**src/rtl/caliptra_fpga_rt_regs.sv**
```systemverilog
// AXI4-Lite register block for the FPGA Caliptra wrapper: control/key/pauser registers,
// status and cycle-count readback, log FIFO read port and iTRNG FIFO write port.
module caliptra_fpga_rt_regs #(
  parameter int          ADDR_W    = 32,
  parameter logic [31:0] FIFO_BASE = 32'h0000_1000
) (
  input  logic              clk,
  input  logic              rst_b,
  input  logic              s_axil_awvalid,
  input  logic [ADDR_W-1:0] s_axil_awaddr,
  input  logic [2:0]        s_axil_awprot,
  output logic              s_axil_awready,
  input  logic              s_axil_wvalid,
  input  logic [31:0]       s_axil_wdata,
  input  logic [3:0]        s_axil_wstrb,
  output logic              s_axil_wready,
  output logic              s_axil_bvalid,
  output logic [1:0]        s_axil_bresp,
  input  logic              s_axil_bready,
  input  logic              s_axil_arvalid,
  input  logic [ADDR_W-1:0] s_axil_araddr,
  input  logic [2:0]        s_axil_arprot,
  output logic              s_axil_arready,
  output logic              s_axil_rvalid,
  output logic [31:0]       s_axil_rdata,
  output logic [1:0]        s_axil_rresp,
  input  logic              s_axil_rready,
  output logic [63:0]       gen_in_wires_o,
  output logic [255:0]      obf_key_o,
  output logic [31:0]       pauser_o,
  output logic [31:0]       itrng_div_o,
  output logic              ctl_pwrgood_o,
  output logic              ctl_rst_b_o,
  output logic              ctl_dbg_locked_o,
  output logic [1:0]        ctl_lifecycle_o,
  input  logic [63:0]       gen_out_wires_i,
  input  logic [6:0]        status_i,
  input  logic [31:0]       cycle_count_i,
  input  logic [7:0]        log_char_i,
  input  logic              log_valid_i,
  input  logic              log_empty_i,
  input  logic              log_full_i,
  output logic              log_rd_swacc_o,
  output logic [31:0]       itrng_data_o,
  output logic              itrng_wr_swacc_o,
  output logic              itrng_fifo_rst_o,
  input  logic              itrng_empty_i,
  input  logic              itrng_full_i
);

  // Word indices: the interface group sits at word 0, the FIFO group at FIFO_BASE.
  localparam logic [10:0] LOG_DATA_IDX   = FIFO_BASE[12:2];
  localparam logic [10:0] LOG_STAT_IDX   = FIFO_BASE[12:2] + 11'd1;
  localparam logic [10:0] ITRNG_DATA_IDX = FIFO_BASE[12:2] + 11'd2;
  localparam logic [10:0] ITRNG_STAT_IDX = FIFO_BASE[12:2] + 11'd3;

  logic [31:0]      gen_in0, gen_in1, pauser, itrng_div, itrng_data;
  logic [7:0][31:0] key;
  logic [4:0]       ctl;
  logic             fifo_rst;
  logic [10:0]      wr_idx, rd_idx;
  logic             wr_hs, rd_hs;
  logic [31:0]      rd_mux;
  logic             unused_bits;

  assign wr_idx = s_axil_awaddr[12:2];
  assign rd_idx = s_axil_araddr[12:2];
  assign wr_hs  = s_axil_awvalid && s_axil_wvalid && !s_axil_bvalid;
  assign rd_hs  = s_axil_arvalid && !s_axil_rvalid;

  assign s_axil_awready = wr_hs;
  assign s_axil_wready  = wr_hs;
  assign s_axil_arready = rd_hs;
  assign s_axil_bresp   = 2'b00;
  assign s_axil_rresp   = 2'b00;

  assign gen_in_wires_o   = {gen_in0, gen_in1};
  assign obf_key_o        = key;
  assign pauser_o         = pauser;
  assign itrng_div_o      = itrng_div;
  assign itrng_data_o     = itrng_data;
  assign itrng_fifo_rst_o = fifo_rst;
  assign ctl_pwrgood_o    = ctl[0];
  assign ctl_rst_b_o      = ctl[1];
  assign ctl_dbg_locked_o = ctl[2];
  assign ctl_lifecycle_o  = ctl[4:3];

  assign itrng_wr_swacc_o = wr_hs && (wr_idx == ITRNG_DATA_IDX);
  assign log_rd_swacc_o   = rd_hs && (rd_idx == LOG_DATA_IDX);

  assign unused_bits = ^{s_axil_awprot, s_axil_arprot, s_axil_awaddr[ADDR_W-1:13],
                         s_axil_awaddr[1:0], s_axil_araddr[ADDR_W-1:13], s_axil_araddr[1:0]};

  function automatic logic [31:0] merge(input logic [31:0] old, input logic [31:0] data,
                                        input logic [3:0] strb);
    logic [31:0] res;
    res = old;
    for (int i = 0; i < 4; i++)
      if (strb[i]) res[8*i +: 8] = data[8*i +: 8];
    return res;
  endfunction

  always_ff @(posedge clk or negedge rst_b) begin
    if (!rst_b) begin
      gen_in0       <= '0;
      gen_in1       <= '0;
      key           <= '0;
      ctl           <= '0;
      pauser        <= '0;
      itrng_div     <= '0;
      itrng_data    <= '0;
      fifo_rst      <= 1'b0;
      s_axil_bvalid <= 1'b0;
    end else begin
      if (wr_hs) begin
        s_axil_bvalid <= 1'b1;
        case (wr_idx)
          11'd0:          gen_in0    <= merge(gen_in0, s_axil_wdata, s_axil_wstrb);
          11'd1:          gen_in1    <= merge(gen_in1, s_axil_wdata, s_axil_wstrb);
          11'd12:         if (s_axil_wstrb[0]) ctl <= s_axil_wdata[4:0];
          11'd14:         pauser     <= merge(pauser, s_axil_wdata, s_axil_wstrb);
          11'd15:         itrng_div  <= merge(itrng_div, s_axil_wdata, s_axil_wstrb);
          ITRNG_DATA_IDX: itrng_data <= merge(itrng_data, s_axil_wdata, s_axil_wstrb);
          ITRNG_STAT_IDX: if (s_axil_wstrb[0]) fifo_rst <= s_axil_wdata[2];
          default:
            // Key words 0..7 live at word indices 4..11.
            if (wr_idx >= 11'd4 && wr_idx <= 11'd11)
              key[wr_idx[2:0] - 3'd4] <= merge(key[wr_idx[2:0] - 3'd4], s_axil_wdata, s_axil_wstrb);
        endcase
      end else if (s_axil_bready) begin
        s_axil_bvalid <= 1'b0;
      end
    end
  end

  always_comb begin
    rd_mux = '0;
    case (rd_idx)
      11'd0:          rd_mux = gen_in0;
      11'd1:          rd_mux = gen_in1;
      11'd2:          rd_mux = gen_out_wires_i[63:32];
      11'd3:          rd_mux = gen_out_wires_i[31:0];
      11'd12:         rd_mux = {27'b0, ctl};
      11'd13:         rd_mux = {25'b0, status_i};
      11'd14:         rd_mux = pauser;
      11'd15:         rd_mux = itrng_div;
      11'd16:         rd_mux = cycle_count_i;
      LOG_DATA_IDX:   rd_mux = {23'b0, log_valid_i, log_char_i};
      LOG_STAT_IDX:   rd_mux = {30'b0, log_full_i, log_empty_i};
      ITRNG_DATA_IDX: rd_mux = itrng_data;
      ITRNG_STAT_IDX: rd_mux = {29'b0, fifo_rst, itrng_full_i, itrng_empty_i};
      default:
        if (rd_idx >= 11'd4 && rd_idx <= 11'd11) rd_mux = key[rd_idx[2:0] - 3'd4];
    endcase
  end

  // Read data is frozen at the AR handshake so it stays stable while rready is low.
  always_ff @(posedge clk or negedge rst_b) begin
    if (!rst_b) begin
      s_axil_rvalid <= 1'b0;
      s_axil_rdata  <= '0;
    end else if (rd_hs) begin
      s_axil_rvalid <= 1'b1;
      s_axil_rdata  <= rd_mux;
    end else if (s_axil_rready) begin
      s_axil_rvalid <= 1'b0;
    end
  end

endmodule

```
**config.mk**
```make
export PLATFORM = ihp-sg13g2
export DESIGN_NAME = caliptra_fpga_rt_regs
export DESIGN_NICKNAME = d
export VERILOG_FILES = /design/src/rtl/caliptra_fpga_rt_regs.sv
export SDC_FILE = /design/constraint.sdc
export NUM_CORES = 1
export LEC_CHECK = 0
export BUFFER_PORTS_ARGS = -buffer_cell sg13g2_buf_4
export CAP_MARGIN = 20
export CORE_MARGIN = 20
export CORE_UTILIZATION = 39
export CTS_CLUSTER_SIZE = 6
export DETAILED_ROUTE_END_ITERATION = 10
export GPL_ROUTABILITY_DRIVEN = 1
export GPL_TIMING_DRIVEN = 0
export PLACE_DENSITY_LB_ADDON = 0.3
export SLEW_MARGIN = 10
export SYNTH_ARGS = -nofsm -noshare
export SYNTH_HDL_FRONTEND = slang
export SYNTH_SLANG_ARGS = --single-unit
```
**constraint.sdc**
```tcl
create_clock -name clk -period 1.65 [get_ports clk]
set_input_delay 0.33 -clock clk [delete_from_list [all_inputs] [get_ports clk]]
set_output_delay 0.33 -clock clk [all_outputs]
set_load 0.05 [all_outputs]
```
Yosys cells after proc, flatten, opt, wreduce, memory -nomap -nowiden --
Cells that the tools add are included.
Word-level totals: output and inout port bits 465, register bits after elaboration 456, input port bits 229, word-level logic and storage cells 128
Cells by class: $lt $le $gt $ge 7, add/sub/neg operators 2, reduce and logical (&&, ||, !) cells 38, eq/ne operators 18, muxes and demuxes 29, bitwise gates (word level) 1
Operators with widths (count):
- case mux 32 bit (13 select lines) | 1
- bitwise mux 256 bit | 1
- binary-select mux 32 bit (select 3 bit) | 2
- 2-to-1 mux 32 bit | 4
- 2-to-1 mux 8 bit | 16
- demux 32 bit (select 3 bit) | 1
- equality test 11 x 4 -> 1 bit, second input constant | 7
- AND reduction 3 bit | 23
- equality test 11 bit, second input constant | 6
- equality test 11 x 1 -> 1 bit, second input constant | 2
- equality test 11 x 2 -> 1 bit, second input constant | 2
- >= comparator 11 x 3 -> 1 bit, second input constant | 2
- less-or-equal comparator 11 x 4 -> 1 bit, second input constant | 2
- logical NOT 11 bit | 2
- equality test 11 x 5 -> 1 bit, second input constant | 1
- logical AND 1 bit | 8
- less-than comparator 3 x 4 -> 1 bit, second input constant | 2
- OR reduction 7 bit | 1
- subtractor 3 bit, second input constant | 2
- 2-to-1 mux 1 bit | 4
- nonzero test 2 bit | 2
- >= comparator 3 x 1 -> 1 bit, second input constant | 1
- logical NOT 1 bit | 2
- NOT 1 bit | 1

Logic depth before layout (Yosys ltp) --
depth after elaboration 8, mapped depth 10, gate-level depth less buffers 5

Worst setup path before layout --
No wires, ideal clock.
path type input to output, start point input port s_axil_awaddr[8], end point output port itrng_wr_swacc_o, cell stages on the path 5, buffers on the path 2, path slack -0.001 ns, required time 1.320 ns, arrival 1.321 ns, path through or4_1 > buf_4 > or2_2 > buf_4 > nor3_1
On the way: longest elaborated chain between the ends 2
Ends and longest elaborated chain:
- start: declaration | RTL line 10 | input logic [ADDR_W-1:0] s_axil_awaddr,
- equality test 11 bit | RTL line 88 | assign itrng_wr_swacc_o = wr_hs && (wr_idx == ITRNG_DATA_IDX);
- logical AND 1 bit | RTL line 88
- end: declaration | RTL line 45 | output logic itrng_wr_swacc_o,
No other way between the ends.

Worst setup path after layout --
start point input port s_axil_araddr[3], end point register s_axil_rdata[18]
On the way: longest elaborated chain between the ends 5, elaborated cells on any way between the ends 21, classes of those cells add/sub: 1; order compare: 2; eq/ne: 12; mux: 4; reduce/logical: 2
Ends and longest elaborated chain:
- start: declaration | RTL line 21 | input logic [ADDR_W-1:0] s_axil_araddr,
- subtractor 3 bit | RTL line 153 | if (rd_idx >= 11'd4 && rd_idx <= 11'd11) rd_mux = key[rd_idx[2:0] - 3'd4];
- binary-select mux 32 bit (select 3 bit) | RTL line 153
- 2-to-1 mux 32 bit (implied by the code) | RTL line 153
- 2-to-1 mux 32 bit | RTL line 153
- case mux 32 bit (13 select lines) * | RTL line 138 | case (rd_idx)
- end signal: assignment | RTL line 164 | s_axil_rdata <= rd_mux;
- end: declaration | RTL line 25 | output logic [31:0] s_axil_rdata,
Mark *: on every way between the ends. The rest lies on a longest branch, timed or not. The select of a mux whose other input is x is not followed. A chain may end at the register's enable or synchronous reset.

==> out/metrics.cfg <==
[run_status]
status = complete, but fails checks
violations = fanout limit, setup timing

[placed_design]
finalWeightedCongestion = 0.6414
dp.final_hpwl_mm = 172.5
port_buffers = 594
placed_cells = 3206
dp_slack_ns = -1.925

[sta]
fin_ws_ns = -0.01974
timing.final.crit_period_ns = 1.670
tightest_slew_ns = 0.4478
fin_crit_sh_pct = 101.2
finClkSkew_ns = 0.01388
hold_viol = 0
relSlewSlack_pct = 82.14
drv_fanout = 1
setup_viol = 8
whs_ns = 0.1376
drv_slew = 0
rsz0062_at_grt = no
max_freq_mhz = 598.9

[cells_and_area]
multi_input_area_sq_um = 19320
layout-drive-gt1-share_pct = 33.57
syn_to_final_growth_pct = 35.73
final_core_util_pct = 53.93
n_fill_cell = 6061
num_antenna_cells = 0
final_cell_count_no_fill = 3315
nNetsFinal = 3542
regArea_sq_um = 22340

[logic_synthesis]
ys_seq_elements = 456
syn_area_sq_um = 45750
synth.largest_area_cell = dfrbpq_1
yosysMostFrequentCell = dfrbpq_1
synthTopCellsByCount = dfrbpq_1 (456), o21ai_1 (308), mux2_1 (289)
netlist.area_leader.share_pct = 48.84
syn_area_per_cell_sq_um = 19.39
synth_cells = 2359
synthFlopType = dfrbpq_1
ys_seq_area_share_pct = 48.84
synth_cell_types = 38
synthTopCellsByArea = dfrbpq_1 (49%), mux2_1 (11%), o21ai_1 (6.1%), mux4_1 (5.8%), nand2_1 (4.4%)
yosys_warnings = 1

[floorplan]
start_util_pct = 39.73
dieArea_sq_um = 146300
die_width_um = 382.5
num_rows = 89
die_y_um = 382.5
core-area_sq_um = 115100
io_pins = 694
nWellTaps = 0

[clock_tree]
cts_sinks = 456
cts_inserted_buffers = 93
cts-root-buf = buf_16
cts_tree = done
clk_latency_ns = 0.35
clockBufferDepth = 3
cts_max_level = 4
clkSlewWorstSetupHoldPaths_ns = 0.02

[drt]
dr_wl_metal4_mm = 23.02
num_vias = 26200
wirelength_mm = 211.5
ant_nets = 0
dr.pass1.iters = 7
metal2Wirelength_mm = 89.48
post_drt_wl_per_cell_um = 63.81
via_per_inst = 7.903
drtIter0Drc = 3201
metal3_length_mm = 95.99
drc = 0

[min_path]
hp-class = in -> reg

[critical_path]
worstPathMaxFanout = 8
endpoint_kind = flip-flop
cp_top_family = buffers and inverters
cp_cell_sequence = buf_4 > buf_2 > buf_4 > buf_8 > buf_4 > buf_8 > buf_4 > buf_8 > mux4_1 > a221oi_1 > a22oi_1
crit_type = in -> reg
worstPathArrival_ns = 1.87
slowest_delay_ns = 0.26
cp_slowest_cell = mux4_1
crit_buf_inv = 8
cp.required_ns = 1.85
setup.worst_path.start_class = primary input
path_common_cell = buf_4

[global_route]
grt_pass1_vias = 24560
grt_util_all_layers_pct = 18.13
antenna_found_initial = 0
grt_pass1_wl_mm = 274.1
grt_max_degree = 17
overflow = 0

[pwr]
power.density_nw_per_um2 = 493.9
p_leak_nw = 3902
peakVddDrop_mv = 9.229

[job]
drv_cap = 0

## layout by cell type (no fill, tap or decap), drive strengths merged
cell type	n
a21o	43
a21oi	47
a221oi	77
a22oi	123
and2	32
and3	20
and4	17
buf	1247
dfrbpq	456
inv	64
mux2	289
mux4	70
nand2	300
nand2b	20
nand3	49
nand3b	2
nand4	21
nor2	56
nor2b	22
nor3	21
nor4	13
o21ai	308
or2	10
or3	1
or4	2
tielo	4
xnor2	1
## state kept, by name (all words and copies together), names as in the netlist
register	cells
obf_key_o	256
gen_in1	32
pauser_o	32
itrng_div_o	32
s_axil_rvalid	1
itrng_fifo_rst_o	1
ctl	5
s_axil_bvalid	1
gen_in0	32
s_axil_rdata	32
itrng_data_o	32
## per-stage QoR
step / cell area (sq um) / total power, mW / setup TNS [ns]
final: 62090 / 30.67 / -0.09475
after global routing: 62090 / 31.05 / 0
after detailed placement: 56210 / 18.01 / -463.31
after floorplan: 45780 / 16.67 / 0
after CTS: 61780 / 30.43 / 0
after global placement: 54400 / 17.90 / -818.45
## final timing paths
check	endpoint	cells past startpoint	from	slack [ns]
worst max-delay path	s_axil_rdata[18]	11	s_axil_araddr[3]	-0.02
worst min-delay path	s_axil_rvalid	2	s_axil_rready	0.14
worst max register to register	s_axil_rdata[11]	10	s_axil_rvalid	0.02
worst min register to register	s_axil_rdata[29]	2	s_axil_rdata[29]	0.30
max in group asynchronous	obf_key_o[148]	7	rst_b	0.02
min in group asynchronous	s_axil_rdata[6]	3	rst_b	0.65
## cells by family after synthesis
kind of cell / Yosys count / synth area share (%)
other cells: 1 / 0.01587
xor+xnor: 1 / 0.03173
flops: 456 / 48.84
mux: 359 / 17.29
compound gates: 598 / 13.60
simple gates: 586 / 11.08
buf+inv: 358 / 9.143
## metal layers
| layer | vias up | global-route usage, % | share of wire (%) |
|---|---|---|---|
| Metal3 | 2192 | 29.69 | 45 |
| Metal2 | 12940 | 40.50 | 42 |
| Metal5 | - | 0.5608 | 1.4 |
| Metal4 | 199 | 2.980 | 11 |
| Metal1 | 10870 | - | - |
## worst register-to-register path: cells and delay by family, from the launching register on
kind / cells / stage delay (ns)
and+or+nand+nor: 2 / 0.27
DFF: 1 / 0.18
buffers and inverters: 6 / 0.80
AOI/OAI and AO/OA: 2 / 0.25
## layout make-up
class                   instances  share of cell area [%]
inverters                      64                  0.5844
multi-input cells            1544                   31.12
tie cells                       4                 0.04675
repair buffers                862                   18.78
clock buffers                  97                   7.086
plain buffers                 288                   6.394
flip-flops and latches        456                   35.98
## power breakdown
part,total (mW),internal (mW),switching (mW)
registers,15.3,15.2,0.0895
logic,2.82,1.09,1.73
clock network,12.5,8.52,4.02
total,30.7,24.8,5.83
## repair_timing
action	4_1_cts	5_1_grt
resized for setup	249	69
setup buffers	12	7
hold buffers	0	0
hold endpoints to repair	0	0
pin swaps	11	23
setup endpoints to repair	436	312
(Power assumes the default switching activity.)
